File: src/rtl/sat_counter.sv
// Saturating up-counter with synchronous clear; clear has priority over increment.
`timescale 1ns/1ps
module sat_counter #(
   parameter int W = 8
) (
   input  logic         clk,
   input  logic         reset,
   input  logic         inc,
   input  logic         clr,
   output logic [W-1:0] q
);
   always_ff @(posedge clk) begin
      if (reset) begin
         q <= '0;
      end else if (clr) begin
         q <= '0;
      end else if (inc && (q != {W{1'b1}})) begin
         q <= q + W'(1);
      end
   end
endmodule

File: config.mk
export PLATFORM = asap7
export DESIGN_NAME = sat_counter
export DESIGN_NICKNAME = d
export VERILOG_FILES = /design/src/rtl/sat_counter.sv
export SDC_FILE = /design/constraint.sdc
export NUM_CORES = 1
export LEC_CHECK = 0
export BUFFER_PORTS_ARGS = -buffer_cell BUFx3_ASAP7_75t_R
export CAP_MARGIN = 20
export CORE_AREA = 1 1 5.1 5.3
export CORNER = WC
export DETAILED_ROUTE_END_ITERATION = 8
export DIE_AREA = 0 0 6.1 6.3
export PLACE_DENSITY_LB_ADDON = 0.12
export SLEW_MARGIN = 40
export SYNTH_ARGS = -nofsm -noshare
export SYNTH_HDL_FRONTEND = slang
export SYNTH_SLANG_ARGS = --single-unit
File: constraint.sdc
# times in ps, capacitances in fF
create_clock -name clk -period 430 [get_ports clk]
set_input_delay 21.5 -clock clk [delete_from_list [all_inputs] [get_ports clk]]
set_output_delay 21.5 -clock clk [all_outputs]
set_load 5 [all_outputs]
File: asap7_excerpts/config.mk
# Excerpt of asap7/config.mk
# The design's config.mk overrides what is set with ?=.
export DONT_USE_CELLS          = *x1p*_ASAP7* *xp*_ASAP7*
export DONT_USE_CELLS          += SDF* ICG*
export MIN_ROUTING_LAYER       ?= M2
export MIN_CLK_ROUTING_LAYER   ?= M4
export MAX_ROUTING_LAYER       ?= M7
File: asap7_excerpts/tech.lef
# Excerpt of asap7/lef/asap7_tech_1x_201209.lef
LAYER M1
  TYPE ROUTING ;
  DIRECTION VERTICAL ;
  PITCH 0.036 ;
  WIDTH 0.018 ;
END M1
LAYER M2
  TYPE ROUTING ;
  DIRECTION HORIZONTAL ;
  WIDTH 0.018 ;
  PITCH 0.045 0.036 ;
END M2
LAYER M3
  TYPE ROUTING ;
  DIRECTION VERTICAL ;
  PITCH 0.036 ;
  WIDTH 0.018 ;
END M3
LAYER M4
  TYPE ROUTING ;
  DIRECTION HORIZONTAL ;
  PITCH 0.048 ;
  WIDTH 0.024 ;
END M4
LAYER M5
  TYPE ROUTING ;
  DIRECTION VERTICAL ;
  PITCH 0.048 ;
  WIDTH 0.024 ;
END M5
LAYER M6
  TYPE ROUTING ;
  DIRECTION HORIZONTAL ;
  PITCH 0.064 ;
  WIDTH 0.032 ;
END M6
LAYER M7
  TYPE ROUTING ;
  DIRECTION VERTICAL ;
  PITCH 0.064 ;
  WIDTH 0.032 ;
  TYPE ROUTING ;
  DIRECTION VERTICAL ;
END M7
# Excerpt of asap7/lef/asap7sc7p5t_28_R_1x_220121a.lef
SITE asap7sc7p5t
  CLASS CORE ;
  SIZE 0.054 BY 0.270 ;
END asap7sc7p5t
File: asap7_excerpts/setRC.tcl
# Excerpt of asap7/setRC.tcl
# Resistance in kohm and capacitance in fF, per um of wire. Final timing uses extracted values instead.
set_layer_rc -layer M2 -resistance 4.62311E-02 -capacitance 1.84542E-01
set_layer_rc -layer M3 -resistance 3.63251E-02 -capacitance 1.53955E-01
set_layer_rc -layer M4 -resistance 2.03083E-02 -capacitance 1.89434E-01
set_layer_rc -layer M5 -resistance 1.93005E-02 -capacitance 1.71593E-01
set_layer_rc -layer M6 -resistance 1.18619E-02 -capacitance 1.76146E-01
set_layer_rc -layer M7 -resistance 1.25311E-02 -capacitance 1.47030E-01
set_wire_rc -signal -resistance 3.23151E-02 -capacitance 1.73323E-01
set_wire_rc -clock -resistance 5.13971E-02 -capacitance 1.44549E-01
File: asap7_excerpts/cells.lib
/* An excerpt, not the whole library; the values are those that the flow read. It holds, for a
   selection of cell families, the type with the most total area after synthesis of the first run.
   It also covers part of the worst setup path after layout of the first run. Delay tables are given
   for some arcs of that path, cut to the rows and columns near its slews and loads. All files have
   the units and conditions of the first. Other cells, attributes and tables are omitted. */
/* asap7/lib/NLDM/asap7sc7p5t_AO_RVT_SS_nldm_211120.lib.gz */
library (asap7sc7p5t_AO_RVT_SS_nldm_211120) {
  delay_model : table_lookup;
  capacitive_load_unit (1,ff);
  leakage_power_unit : "1pW";
  time_unit : "1ps";
  voltage_unit : "1V";
  nom_temperature : 100;
  nom_voltage : 0.63;
  operating_conditions (PVT_0P63V_100C) {
    process : 1;
    temperature : 100;
    voltage : 0.63;
  }
  lu_table_template (delay_template_7x7_x1) {
    variable_1 : input_net_transition;
    variable_2 : total_output_net_capacitance;
  }
  cell (AOI211x1_ASAP7_75t_R) {
    area : 0.17496;
    pin (Y) {
      direction : output;
      function : "(!A1 * !B * !C) + (!A2 * !B * !C)";
      timing () {
        related_pin : "A2";
        timing_sense : negative_unate;
        timing_type : combinational;
        cell_rise (delay_template_7x7_x1) {
          index_1 ("20, 40");
          index_2 ("0.72, 1.44");
          values ( \
            "23.1876, 30.2298", \
            "26.3225, 33.9116" \
          );
        }
      }
    }
    pin (A1) {
      direction : input;
      capacitance : 0.760731;
    }
    pin (A2) {
      direction : input;
      capacitance : 0.842862;
    }
    pin (B) {
      direction : input;
      capacitance : 0.820116;
    }
    pin (C) {
      direction : input;
      capacitance : 0.904409;
    }
  }
}
/* asap7/lib/NLDM/asap7sc7p5t_INVBUF_RVT_SS_nldm_220122.lib.gz */
library (asap7sc7p5t_INVBUF_RVT_SS_nldm_211120) {
  lu_table_template (delay_template_7x7_x1) {
    variable_1 : input_net_transition;
    variable_2 : total_output_net_capacitance;
  }
  cell (BUFx2_ASAP7_75t_R) {
    area : 0.0729;
    leakage_power () {
      value : 1885.9;
    }
    pin (Y) {
      direction : output;
      function : "A";
      timing () {
        related_pin : "A";
        timing_sense : positive_unate;
        timing_type : combinational;
        cell_rise (delay_template_7x7_x1) {
          index_1 ("10, 20, 40");
          index_2 ("1.44, 2.88");
          values ( \
            "26.3042, 31.6256", \
            "29.897, 35.1704", \
            "36.702, 41.9959" \
          );
        }
      }
    }
    pin (A) {
      direction : input;
      capacitance : 0.5065;
    }
  }
  cell (INVx1_ASAP7_75t_R) {
    area : 0.04374;
    leakage_power () {
      value : 707.158;
    }
    pin (Y) {
      direction : output;
      function : "!A";
    }
    pin (A) {
      direction : input;
      capacitance : 0.578766;
    }
  }
}
/* asap7/lib/NLDM/asap7sc7p5t_OA_RVT_SS_nldm_211120.lib.gz */
library (asap7sc7p5t_OA_RVT_SS_nldm_211120) {
  cell (OA211x2_ASAP7_75t_R) {
    area : 0.11664;
    leakage_power () {
      value : 2244.72;
    }
    pin (Y) {
      direction : output;
      function : "(A1 * B * C) + (A2 * B * C)";
    }
    pin (A1) {
      direction : input;
      capacitance : 0.452518;
    }
    pin (A2) {
      direction : input;
      capacitance : 0.481403;
    }
    pin (B) {
      direction : input;
      capacitance : 0.364942;
    }
    pin (C) {
      direction : input;
      capacitance : 0.375156;
    }
  }
}
/* asap7/lib/NLDM/asap7sc7p5t_SEQ_RVT_SS_nldm_220123.lib */
library (asap7sc7p5t_SEQ_RVT_SS_nldm_220123) {
  lu_table_template (delay_template_7x7) {
    variable_1 : input_net_transition;
    variable_2 : total_output_net_capacitance;
  }
  cell (DFFHQNx1_ASAP7_75t_R) {
    area : 0.2916;
    leakage_power () {
      value : 3148.24;
    }
    pin (QN) {
      direction : output;
      function : "IQN";
      timing () {
        related_pin : "CLK";
        timing_sense : non_unate;
        timing_type : rising_edge;
        cell_fall (delay_template_7x7) {
          index_1 ("10, 20, 40, 80");
          index_2 ("2.88, 5.76");
          values ( \
            "92.1511, 111.196", \
            "95.7604, 114.813", \
            "102.591, 121.647", \
            "113.216, 132.27" \
          );
        }
      }
    }
    pin (CLK) {
      direction : input;
      capacitance : 0.446638;
    }
    pin (D) {
      direction : input;
      capacitance : 0.524726;
    }
    ff (IQN,IQNN) {
      clocked_on : "CLK";
      next_state : "!D";
    }
  }
}
/* asap7/lib/NLDM/asap7sc7p5t_SIMPLE_RVT_SS_nldm_211120.lib.gz */
library (asap7sc7p5t_SIMPLE_RVT_SS_nldm_211120) {
  lu_table_template (delay_template_7x7_x1) {
    variable_1 : input_net_transition;
    variable_2 : total_output_net_capacitance;
  }
  cell (OR3x1_ASAP7_75t_R) {
    area : 0.08748;
    leakage_power () {
      value : 1201.74;
    }
    pin (Y) {
      direction : output;
      function : "(A) + (B) + (C)";
      timing () {
        related_pin : "C";
        timing_sense : positive_unate;
        timing_type : combinational;
        cell_fall (delay_template_7x7_x1) {
          index_1 ("20, 40, 80");
          index_2 ("1.44, 2.88");
          values ( \
            "51.8108, 60.8392", \
            "55.4759, 64.4735", \
            "61.5917, 70.8082" \
          );
        }
      }
    }
    pin (A) {
      direction : input;
      capacitance : 0.549179;
    }
    pin (B) {
      direction : input;
      capacitance : 0.510903;
    }
    pin (C) {
      direction : input;
      capacitance : 0.511424;
    }
  }
}
# Use of the excerpt's cells after synthesis of the first run
[synth_cell_usage] cell_type="DFFHQNx1" n=8 area_um2=2.333
[synth_cell_usage] cell_type="OR3x1" n=6 area_um2=0.525
[synth_cell_usage] cell_type="OA211x2" n=4 area_um2=0.467
[synth_cell_usage] cell_type="INVx1" n=9 area_um2=0.394
[synth_cell_usage] cell_type="BUFx2" n=3 area_um2=0.219
[synth_cell_usage] cell_type="AOI211x1" n=1 area_um2=0.175
[synth_cell_usage] cell_type="types not in the excerpt (10)" n=15 area_um2=1.604
[synth_cell_usage] cell_type="total" n=46 area_um2=5.715

# Worst setup path after layout of the first run, arc by arc
# Extracted parasitics: loads include the wires, and delays are computed at the effective capacitance, not at the whole load.
[layout_path_start] path_type="reg-to-reg" launch_clock_arrival_ps=54.0
[layout_path_arcs] cell_type="DFFHQNx1" pins="CLK->QN" edge_in_out="rise->fall" input_wire_delay_ps=0.0 input_transition_ps=23.5 load_cap_fF=3.74 cell_delay_ps=102.6
[layout_path_arcs] cell_type="OR3x1" pins="B->Y" edge_in_out="fall->fall" input_wire_delay_ps=0.1 input_transition_ps=64.5 load_cap_fF=1.75 cell_delay_ps=62.1
[layout_path_arcs] cell_type="OR4x1" pins="D->Y" edge_in_out="fall->fall" input_wire_delay_ps=0.1 input_transition_ps=30.5 load_cap_fF=3.70 cell_delay_ps=82.4
[layout_path_arcs] cell_type="OR3x1" pins="C->Y" edge_in_out="fall->fall" input_wire_delay_ps=0.2 input_transition_ps=54.3 load_cap_fF=1.72 cell_delay_ps=59.4
[layout_path_arcs] cell_type="AOI211x1" pins="A2->Y" edge_in_out="fall->rise" input_wire_delay_ps=0.1 input_transition_ps=29.9 load_cap_fF=0.57 cell_delay_ps=23.2
[layout_path_arcs] cell_type="BUFx2" pins="A->Y" edge_in_out="rise->rise" input_wire_delay_ps=0.0 input_transition_ps=30.5 load_cap_fF=0.64 cell_delay_ps=30.5
[layout_capture] arrival_time_ps=414.9 t_required_ps=468.4 setup_slack_ps=53.5

==> tab_implementation.tex, run 1 <==
\begin{tabular}{lr}
\hline
Metric & Value \\
\hline
\multicolumn{2}{l}{\textbf{Yosys}} \\
Summed instance area of the synthesized netlist & 5.72 um2 \\
Gate Count Post-Synth & 46 \\
Average instance area after synthesis & 0.124 um2 \\
Count of state elements after synthesis & 8 \\
Yosys Warn Count & 1 \\
Seq/Total Area, Yosys & 0.408 \\
Total nets after synthesis & 50 \\
Distinct cell type count of the synthesized netlist & 16 \\
\multicolumn{2}{l}{\textbf{Final layout}} \\
Multi-input logic area & 2.62 um2 \\
Flip-flop count of the largest register after layout & 8 \\
Post-route core utilization & 0.469 \\
\# fillers & 94 \\
Largest reg by FF count & q \\
Register area & 2.33 um2 \\
Area Growth Syn to Fin & 34.7\% \\
Share of final-layout standard cells stronger than drive strength 1 & 0.383 \\
NumNets Final & 66 \\
Inserted Diodes & 0 \\
Biggest registers after layout & q x8 \\
\multicolumn{2}{l}{\textbf{Pwr}} \\
P per Cell Area & 4090 nW/um2 \\
Leakage power summed over all cells & 104 nW \\
Worst voltage drop across the vdd grid & 0.000878 V \\
\multicolumn{2}{l}{\textbf{Clock network}} \\
Root buffer cell & BUFx2\_ASAP7\_75t\_R \\
Reg clk slew, reported paths & 25 ps \\
Setup repair bufs after CTS & 0 \\
CTS tree & built \\
Clock insertion delay at the later pin of the skew report & 55 ps \\
TritonCTS sink count & 8 \\
Number of buffers added by the clock tree synthesis step & 3 \\
\# H-tree levels & 1 \\
Worst-case clock buffer depth & 2 \\
\multicolumn{2}{l}{\textbf{STA}} \\
Final cycle utilization of the critical path & 0.876 \\
Final setup TNS & 0 ps \\
Unrepaired setup endpoints after global routing & no \\
Final period demand of the worst path & 376 ps \\
Peak clock frequency supported by timing & 2.66 GHz \\
Worst relative slew slack & 0.686 \\
Largest clock skew in the final design & 3.58 ps \\
Final number of max-transition violations & 0 \\
Count of endpoints failing hold in the final timing report & 0 \\
Transition time at the pin with the least slew margin & 100 ps \\
Final-report setup violation count & 0 \\
\multicolumn{2}{l}{\textbf{Setup path}} \\
List of cells traversed by the critical path & OR3x1, OR4x1, OR3x1, AOI211x1, BUFx2 \\
Required time of the critical path & 468 ps \\
Setup CP Type & reg -> reg \\
Worst Setup Start Kind & flop \\
Worst Path Max Fanout & 5 \\
Data arrival at the endpoint of the critical path & 415 ps \\
Endpoint class of the critical path & flop \\
Largest stage delay, worst path & 103 ps \\
Cell seen most often among critical-path stages & OR3x1\_ASAP7\_75t\_R \\
Crit Reg-Reg Startpoint & q[2]\$\_SDFFE\_PP0P\_ \\
Worst path slowest cell & DFFHQNx1\_ASAP7\_75t\_R \\
Setup crit start & q[2]\$\_SDFFE\_PP0P\_ \\
\multicolumn{2}{l}{\textbf{Run status}} \\
Result of the run & completed \\
\multicolumn{2}{l}{\textbf{Routing}} \\
Overall routed net length & 101 um \\
Count of vias placed by the detailed router & 441 \\
DRC violations left & 0 \\
Avg WL per Cell & 1.12 um \\
Routed length on M4 & 9 um \\
Total routed wire length on the M2 layer & 43 um \\
Antenna viol nets, final & 0 \\
Iteration count of the initial detailed-routing pass & 2 \\
Drt first-iter violations & 2 \\
Via-to-Cell Ratio & 4.90 \\
Routed wl M3 & 46 um \\
\multicolumn{2}{l}{\textbf{Die}} \\
Die boundary height & 6.30 um \\
I/O pin cnt & 12 \\
Site row count & 15 \\
Placeable Area & 16.4 um2 \\
Initial cell density of the core & 0.348 \\
Die outline area & 38.4 um2 \\
Die width & 6.10 um \\
\multicolumn{2}{l}{\textbf{Hold path}} \\
Worst min-delay path category & in -> reg \\
Min-delay src & clr \\
\multicolumn{2}{l}{\textbf{Global routing}} \\
Pin count of the biggest net entering global routing & 9 \\
Via count of the first global-routing pass & 432 \\
Wire length of the first global-routing pass & 179 um \\
Total overflow reported by the global router & 0 \\
Total track usage & 0.0374 \\
\multicolumn{2}{l}{\textbf{Placed design}} \\
Port Buf Inserts & 11 \\
Detail Placement HPWL & 76.8 um \\
Final GP Congestion & 0.472 \\
\multicolumn{2}{l}{\textbf{Run}} \\
Total of max-cap violations & 0 \\
\hline
\end{tabular}
[per-stage QoR]
step / area, um2 / setup slack [ps] / total power [mW] / hold WS [ps] / std cells
6_report: 7.70 / 53.5 / 0.0315 / 3.85 / 90
3_5_place_dp: 7.26 / 70.1 / 0.0205 / 39.9 / 84
3_3_place_gp: 7.26 / 77.6 / 0.0205 / 41.4 / 84
5_1_grt: 7.70 / 45.0 / 0.0324 / 3.16 / 90
4_1_cts: 7.70 / 55.3 / 0.0318 / 2.64 / 90
2_1_floorplan: 5.72 / 56.9 / 0.0196 / 14.5 / 46
[per-layer routing]
layer | vias up | part of all wire | global-route usage
M4 | 8 | 0.089 | 0.0298
M1 | 185 | - | -
M3 | 19 | 0.46 | 0.0643
M5 | 0 | 0.020 | 0.0152
M7 | - | 0 | 0
M6 | 0 | 0 | 0
M2 | 229 | 0.43 | 0.0772
[what timing repair did]
action | 4_1_cts | 5_1_grt
hold endpoints to repair | 1 | 0
hold buffers | 3 | 0
gates resized for setup | 0 | 0
[final timing paths]
kind,to,slack (ps),depth (start not counted)
max,q[7]$_SDFFE_PP0P_,54,5
min,q[7]$_SDFFE_PP0P_,4,3
max reg2reg,q[7]$_SDFFE_PP0P_,54,5
min reg2reg,q[3]$_SDFFE_PP0P_,90,1
[cells by family (layout without fill, tap and decap cells)]
| family | after synthesis | after routing | share of synthesized area |
|---|---|---|---|
| AO/OA/AOI/OAI | 11 | 11 | 0.230 |
| AND/OR/NAND/NOR | 14 | 14 | 0.230 |
| flip-flops | 8 | 8 | 0.408 |
| buffers and inverters | 13 | 27 | 0.133 |
[critical path: cells and delay by family (launching register included)]
kind                   cells  cell delay (ps)
AO/OA/AOI/OAI              1               23
AND/OR/NAND/NOR            3              204
buffers and inverters      1               31
flip-flops                 1              103
[layout by cell type (no fill, tap or decap), types with 2 or more instances in the layout]
master,count
BUFx2_ASAP7_75t_R,7
BUFx3_ASAP7_75t_R,11
OAI21x1_ASAP7_75t_R,4
DFFHQNx1_ASAP7_75t_R,8
AND3x1_ASAP7_75t_R,2
NOR2x1_ASAP7_75t_R,2
INVx1_ASAP7_75t_R,9
OA211x2_ASAP7_75t_R,4
OR3x1_ASAP7_75t_R,6
[Yosys cell counts (all sizes together)]
| master | count | area share |
|---|---|---|
| AOI211 | 1 | 0.031 |
| OAI21 | 4 | 0.082 |
| DFFHQN | 8 | 0.41 |
| NOR2 | 2 | 0.031 |
| NAND2 | 1 | 0.015 |
| AND3 | 2 | 0.031 |
| AO21 | 1 | 0.015 |
| AOI21 | 1 | 0.020 |
| INV | 9 | 0.069 |
| BUF | 4 | 0.064 |
| OR3 | 6 | 0.092 |
| OR4 | 1 | 0.018 |
| OA211 | 4 | 0.082 |
| OR5 | 2 | 0.043 |
[layout make-up]
| class | count | share of cell area |
|---|---|---|
| multi-input cells | 25 | 0.341 |
| repair buffers | 15 | 0.163 |
| inverters | 9 | 0.0511 |
| flip-flops and latches | 8 | 0.303 |
| clock buffers | 3 | 0.0284 |
| well taps | 30 | 0.114 |
[report_power, final]
| group | switching (mW) | internal (mW) | total (mW) |
|---|---|---|---|
| logic | 0.00119 | 0.00112 | 0.00239 |
| registers | 0.000199 | 0.0175 | 0.0178 |
| clock network | 0.00581 | 0.00555 | 0.0114 |
Power figures use the tool's default switching activity.
==> inputs of run 2 (changes only) <==
MAX_ROUTING_LAYER = M5   (was unset)
clock period = 410 ps   (was 430 ps; I/O delays follow)
==> tab_implementation.tex, run 2 (same netlist as run 1, synthesis figures left out) <==
\begin{tabular}{lr}
\hline
Metric & Value \\
\hline
\multicolumn{2}{l}{\textbf{Die}} \\
Die width & 6.10 um \\
I/O pin cnt & 12 \\
Initial cell density of the core & 0.348 \\
Die boundary height & 6.30 um \\
Die outline area & 38.4 um2 \\
Site row count & 15 \\
Placeable Area & 16.4 um2 \\
\multicolumn{2}{l}{\textbf{Final layout}} \\
Share of final-layout standard cells stronger than drive strength 1 & 0.403 \\
Largest reg by FF count & q \\
Flip-flop count of the largest register after layout & 8 \\
Inserted Diodes & 0 \\
NumNets Final & 68 \\
Area Growth Syn to Fin & 37.3\% \\
Biggest registers after layout & q x8 \\
Final design area excluding fillers & 7.84 um2 \\
Most frequent cells in the layout & BUFx3\_ASAP7\_75t\_R, INVx1\_ASAP7\_75t\_R, BUFx2\_ASAP7\_75t\_R \\
Most common library cell in the layout ignoring fill and taps & BUFx3\_ASAP7\_75t\_R \\
\# fillers & 89 \\
\multicolumn{2}{l}{\textbf{Setup path}} \\
Largest stage delay, worst path & 98 ps \\
Worst Path Buf+Inv & 1 \\
Required time of the critical path & 448 ps \\
Cell seen most often among critical-path stages & OR3x1\_ASAP7\_75t\_R \\
Setup CP Type & reg -> reg \\
Data arrival at the endpoint of the critical path & 411 ps \\
Worst Setup Start Kind & flop \\
Worst path slowest cell & DFFHQNx1\_ASAP7\_75t\_R \\
Worst Path Max Fanout & 5 \\
Kind of cell adding the most delay to the critical path & simple AND/OR/NAND/NOR gates \\
Endpoint class of the critical path & flop \\
List of cells traversed by the critical path & OR3x1, OR4x1, OR3x1, AOI211x1, BUFx2 \\
\multicolumn{2}{l}{\textbf{Pwr}} \\
Proportion of power drawn by the clock network & 0.359 \\
Power share of the sequential group & 0.559 \\
Leakage power summed over all cells & 106 nW \\
Fraction of power consumed by combinational cells & 0.082 \\
Switching power summed over all nets & 0.00753 mW \\
Power Internal & 0.0255 mW \\
Switching power share of the total & 0.227 \\
P per Cell Area & 4220 nW/um2 \\
Worst voltage drop across the vdd grid & 0.000868 V \\
\multicolumn{2}{l}{\textbf{Run status}} \\
Result of the run & completed \\
\multicolumn{2}{l}{\textbf{Routing}} \\
Total routed wire length on the M2 layer & 41 um \\
Iteration count of the initial detailed-routing pass & 2 \\
Routed wl M3 & 44 um \\
Antenna viol nets, final & 0 \\
Overall routed net length & 101 um \\
Avg WL per Cell & 1.10 um \\
DRC violations left & 0 \\
Via-to-Cell Ratio & 4.85 \\
Routed length on M4 & 10 um \\
Drt first-iter violations & 1 \\
Count of vias placed by the detailed router & 446 \\
\multicolumn{2}{l}{\textbf{Placed design}} \\
Detail Placement HPWL & 78.1 um \\
Post-placement setup slack & 55.5 ps \\
Area after DPL & 7.41 um2 \\
Port Buf Inserts & 11 \\
Final GP Congestion & 0.517 \\
\multicolumn{2}{l}{\textbf{Clock network}} \\
Reg clk slew, reported paths & 25 ps \\
CTS tree & built \\
\# H-tree levels & 1 \\
Clock insertion delay at the later pin of the skew report & 55 ps \\
Root buffer cell & BUFx2\_ASAP7\_75t\_R \\
Post-CTS sizing & 0 \\
TritonCTS sink count & 8 \\
Worst-case clock buffer depth & 2 \\
Number of buffers added by the clock tree synthesis step & 3 \\
\multicolumn{2}{l}{\textbf{STA}} \\
Unrepaired setup endpoints after global routing & no \\
Final cycle utilization of the critical path & 0.910 \\
Peak clock frequency supported by timing & 2.68 GHz \\
Post-route worst setup slack & 37.1 ps \\
Final period demand of the worst path & 373 ps \\
Count of endpoints failing hold in the final timing report & 0 \\
Transition time at the pin with the least slew margin & 98.4 ps \\
Final number of max-transition violations & 0 \\
Worst relative slew slack & 0.692 \\
Largest clock skew in the final design & 3.48 ps \\
Worst hold slack after final layout & 4.15 ps \\
Final setup TNS & 0 ps \\
Final-report setup violation count & 0 \\
\multicolumn{2}{l}{\textbf{Global routing}} \\
Total overflow reported by the global router & 0 \\
Via count of the first global-routing pass & 439 \\
Wire length of the first global-routing pass & 174 um \\
Total track usage & 0.0478 \\
Pin count of the biggest net entering global routing & 9 \\
\multicolumn{2}{l}{\textbf{Hold path}} \\
Worst min-delay path category & in -> reg \\
\multicolumn{2}{l}{\textbf{Run}} \\
Total of max-cap violations & 0 \\
\hline
\end{tabular}
[run 2: timing repair]
item | CTS | global route
setup endpoints to repair | 0 | 0
endpoints found under the hold margin | 1 | 0
hold buffers | 3 | 0
setup buffers | 0 | 0
[run 2: per-layer routing]
metal,GRT usage,part of all wire
M3,0.0594,0.44
M6,-,0
M7,-,0
M4,0.0241,0.099
M2,0.0759,0.41
M5,0.0250,0.040
[run 2: layout make-up]
cell class / instances / area (um2) / area share
Clock buffer: 3 / 0.219 / 0.0279
Inverter: 9 / 0.394 / 0.0502
Multi-Input combinational cell: 25 / 2.62 / 0.335
Sequential cell: 8 / 2.33 / 0.297
Tap cell: 30 / 0.875 / 0.112
Timing Repair Buffer: 17 / 1.40 / 0.178
[run 2: worst paths after layout]
kind | depth (start not counted) | slack [ps] | from | to
worst max-delay path | 5 | 37 | q[3]$_SDFFE_PP0P_ | q[7]$_SDFFE_PP0P_
worst min-delay path | 3 | 4 | clr | q[7]$_SDFFE_PP0P_
worst max register to register | 5 | 37 | q[3]$_SDFFE_PP0P_ | q[7]$_SDFFE_PP0P_
worst min register to register | 1 | 90 | q[3]$_SDFFE_PP0P_ | q[3]$_SDFFE_PP0P_
[run 2: through the flow]
step                cells  utilization  power [mW]
detailed placement     86        0.452      0.0216
floorplan              46            -      0.0205
finish                 92        0.478      0.0331
global route           92        0.478      0.0341
global placement       86        0.452      0.0216
CTS                    92        0.478      0.0332
[run 2: worst register-to-register path, stage by stage (launching register included)]
cell and delay [ps]:
DFFHQNx1_ASAP7_75t_R 98, OR3x1_ASAP7_75t_R 61, OR4x1_ASAP7_75t_R 83, OR3x1_ASAP7_75t_R 59, AOI211x1_ASAP7_75t_R 25, BUFx2_ASAP7_75t_R 32
[run 2: power groups by stage]
| stage | sequential [mW] | clock, mW | combinational (mW) |
|---|---|---|---|
| final | 0.0185 | 0.0119 | 0.00271 |
| after global routing | 0.0185 | 0.0128 | 0.00284 |
| after CTS | 0.0185 | 0.0120 | 0.00271 |
| after detailed placement | 0.0191 | 0 | 0.00246 |
| after global placement | 0.0191 | 0 | 0.00247 |
| after floorplan | 0.0192 | 0 | 0.00133 |
==> inputs of run 3 (changes only) <==
BUFFER_PORTS_ARGS = -buffer_cell BUFx2_ASAP7_75t_R   (was -buffer_cell BUFx3_ASAP7_75t_R)
==> tab_implementation.tex, run 3 (same netlist as run 1, synthesis figures left out) <==
\begin{tabular}{lr}
\hline
Metric & Value \\
\hline
\multicolumn{2}{l}{\textbf{Run status}} \\
Result of the run & completed \\
\multicolumn{2}{l}{\textbf{Setup path}} \\
Kind of cell adding the most delay to the critical path & simple AND/OR/NAND/NOR gates \\
Worst Setup Start Kind & flop \\
Setup CP Type & reg -> reg \\
Required time of the critical path & 448 ps \\
Cell seen most often among critical-path stages & OR3x1\_ASAP7\_75t\_R \\
Worst Path Max Fanout & 5 \\
Endpoint class of the critical path & flop \\
List of cells traversed by the critical path & OR3x1, OR4x1, OR3x1, AOI211x1, BUFx2 \\
Worst path slowest cell & DFFHQNx1\_ASAP7\_75t\_R \\
Largest stage delay, worst path & 98 ps \\
Worst Path Buf+Inv & 1 \\
Data arrival at the endpoint of the critical path & 409 ps \\
\multicolumn{2}{l}{\textbf{Clock network}} \\
\# H-tree levels & 1 \\
Clock insertion delay at the later pin of the skew report & 54 ps \\
Setup repair bufs after CTS & 0 \\
Root buffer cell & BUFx2\_ASAP7\_75t\_R \\
TritonCTS sink count & 8 \\
Reg clk slew, reported paths & 24 ps \\
Number of buffers added by the clock tree synthesis step & 3 \\
Worst-case clock buffer depth & 2 \\
Number of hold buffers added after cts & 2 \\
Post-CTS sizing & 0 \\
CTS tree & built \\
\multicolumn{2}{l}{\textbf{Die}} \\
Initial cell density of the core & 0.348 \\
Die boundary height & 6.30 um \\
Die width & 6.10 um \\
Site row count & 15 \\
Placeable Area & 16.4 um2 \\
Die outline area & 38.4 um2 \\
I/O pin cnt & 12 \\
\multicolumn{2}{l}{\textbf{Final layout}} \\
Flip-flop count of the largest register after layout & 8 \\
Register area & 2.33 um2 \\
Largest reg by FF count & q \\
Inserted Diodes & 0 \\
Most common library cell in the layout ignoring fill and taps & BUFx2\_ASAP7\_75t\_R \\
Share of final-layout standard cells stronger than drive strength 1 & 0.393 \\
Multi-input logic area & 2.62 um2 \\
Post-route core utilization & 0.464 \\
NumNets Final & 67 \\
Post-route insts no fill & 91 \\
Final design area excluding fillers & 7.61 um2 \\
Biggest registers after layout & q x8 \\
\# fillers & 100 \\
Most frequent cells in the layout & BUFx2\_ASAP7\_75t\_R, INVx1\_ASAP7\_75t\_R, DFFHQNx1\_ASAP7\_75t\_R \\
Area Growth Syn to Fin & 33.2\% \\
\multicolumn{2}{l}{\textbf{Placed design}} \\
Post-placement setup slack & 57.4 ps \\
Port Buf Inserts & 11 \\
Final GP Congestion & 0.518 \\
Total instance count after detailed placement & 86 \\
Detail Placement HPWL & 77.7 um \\
Area after DPL & 7.25 um2 \\
\multicolumn{2}{l}{\textbf{Routing}} \\
Avg WL per Cell & 1.07 um \\
Iteration count of the initial detailed-routing pass & 1 \\
Overall routed net length & 97 um \\
Drt first-iter violations & 0 \\
Count of vias placed by the detailed router & 444 \\
Via-to-Cell Ratio & 4.88 \\
Antenna viol nets, final & 0 \\
DRC violations left & 0 \\
\multicolumn{2}{l}{\textbf{Pwr}} \\
Total power & 0.0327 mW \\
P per Cell Area & 4300 nW/um2 \\
Leakage power summed over all cells & 95.3 nW \\
Worst voltage drop across the vdd grid & 0.00135 V \\
\multicolumn{2}{l}{\textbf{STA}} \\
Transition time at the pin with the least slew margin & 100 ps \\
Largest clock skew in the final design & 3.06 ps \\
Worst hold slack after final layout & 8.17 ps \\
Final period demand of the worst path & 371 ps \\
Final-report setup violation count & 0 \\
Final cycle utilization of the critical path & 0.904 \\
Final setup TNS & 0 ps \\
Peak clock frequency supported by timing & 2.70 GHz \\
Unrepaired setup endpoints after global routing & no \\
Final number of max-transition violations & 0 \\
Count of endpoints failing hold in the final timing report & 0 \\
Worst relative slew slack & 0.686 \\
Post-route worst setup slack & 39.3 ps \\
\multicolumn{2}{l}{\textbf{Global routing}} \\
Total overflow reported by the global router & 0 \\
Wire length of the first global-routing pass & 173 um \\
Pin count of the biggest net entering global routing & 9 \\
Via count of the first global-routing pass & 435 \\
Total track usage & 0.0464 \\
\multicolumn{2}{l}{\textbf{Hold path}} \\
Worst min-delay path category & in -> reg \\
\multicolumn{2}{l}{\textbf{Run}} \\
Total of max-cap violations & 0 \\
\hline
\end{tabular}
==> run 3: routing by layer <==
metal	up-vias	wire, um	track usage
M3	26	40	0.0578
M2	221	41	0.0803
M1	187	-	-
M7	-	0	-
M4	10	11	0.0252
M6	0	0	-
M5	0	2	0.0152
==> run 3: area by class of cell <==
class | count | share of cell area
well taps | 30 | 0.115
repair buffers | 16 | 0.153
inverters | 9 | 0.0517
clock buffers | 3 | 0.0287
flip-flops and latches | 8 | 0.307
multi-input cells | 25 | 0.345
==> run 3: power by group <==
group	switching (mW)	total, mW	internal, mW
clock	0.00597	0.0118	0.00581
combinational	0.00133	0.00239	0.000984
sequential	0.0000953	0.0185	0.0184
==> run 3: final timing paths <==
path,start,endpoint,slack [ps],depth (start not counted)
max,q[3]$_SDFFE_PP0P_,q[7]$_SDFFE_PP0P_,39,5
min,clr,q[7]$_SDFFE_PP0P_,8,3
max reg2reg,q[3]$_SDFFE_PP0P_,q[7]$_SDFFE_PP0P_,39,5
min reg2reg,q[3]$_SDFFE_PP0P_,q[3]$_SDFFE_PP0P_,90,1
==> run 3: tightest hold or removal path: cells and delay by family <==
family | cells | cell delay [ps]
buffers and inverters | 2 | 49
AO/OA/AOI/OAI | 1 | 14
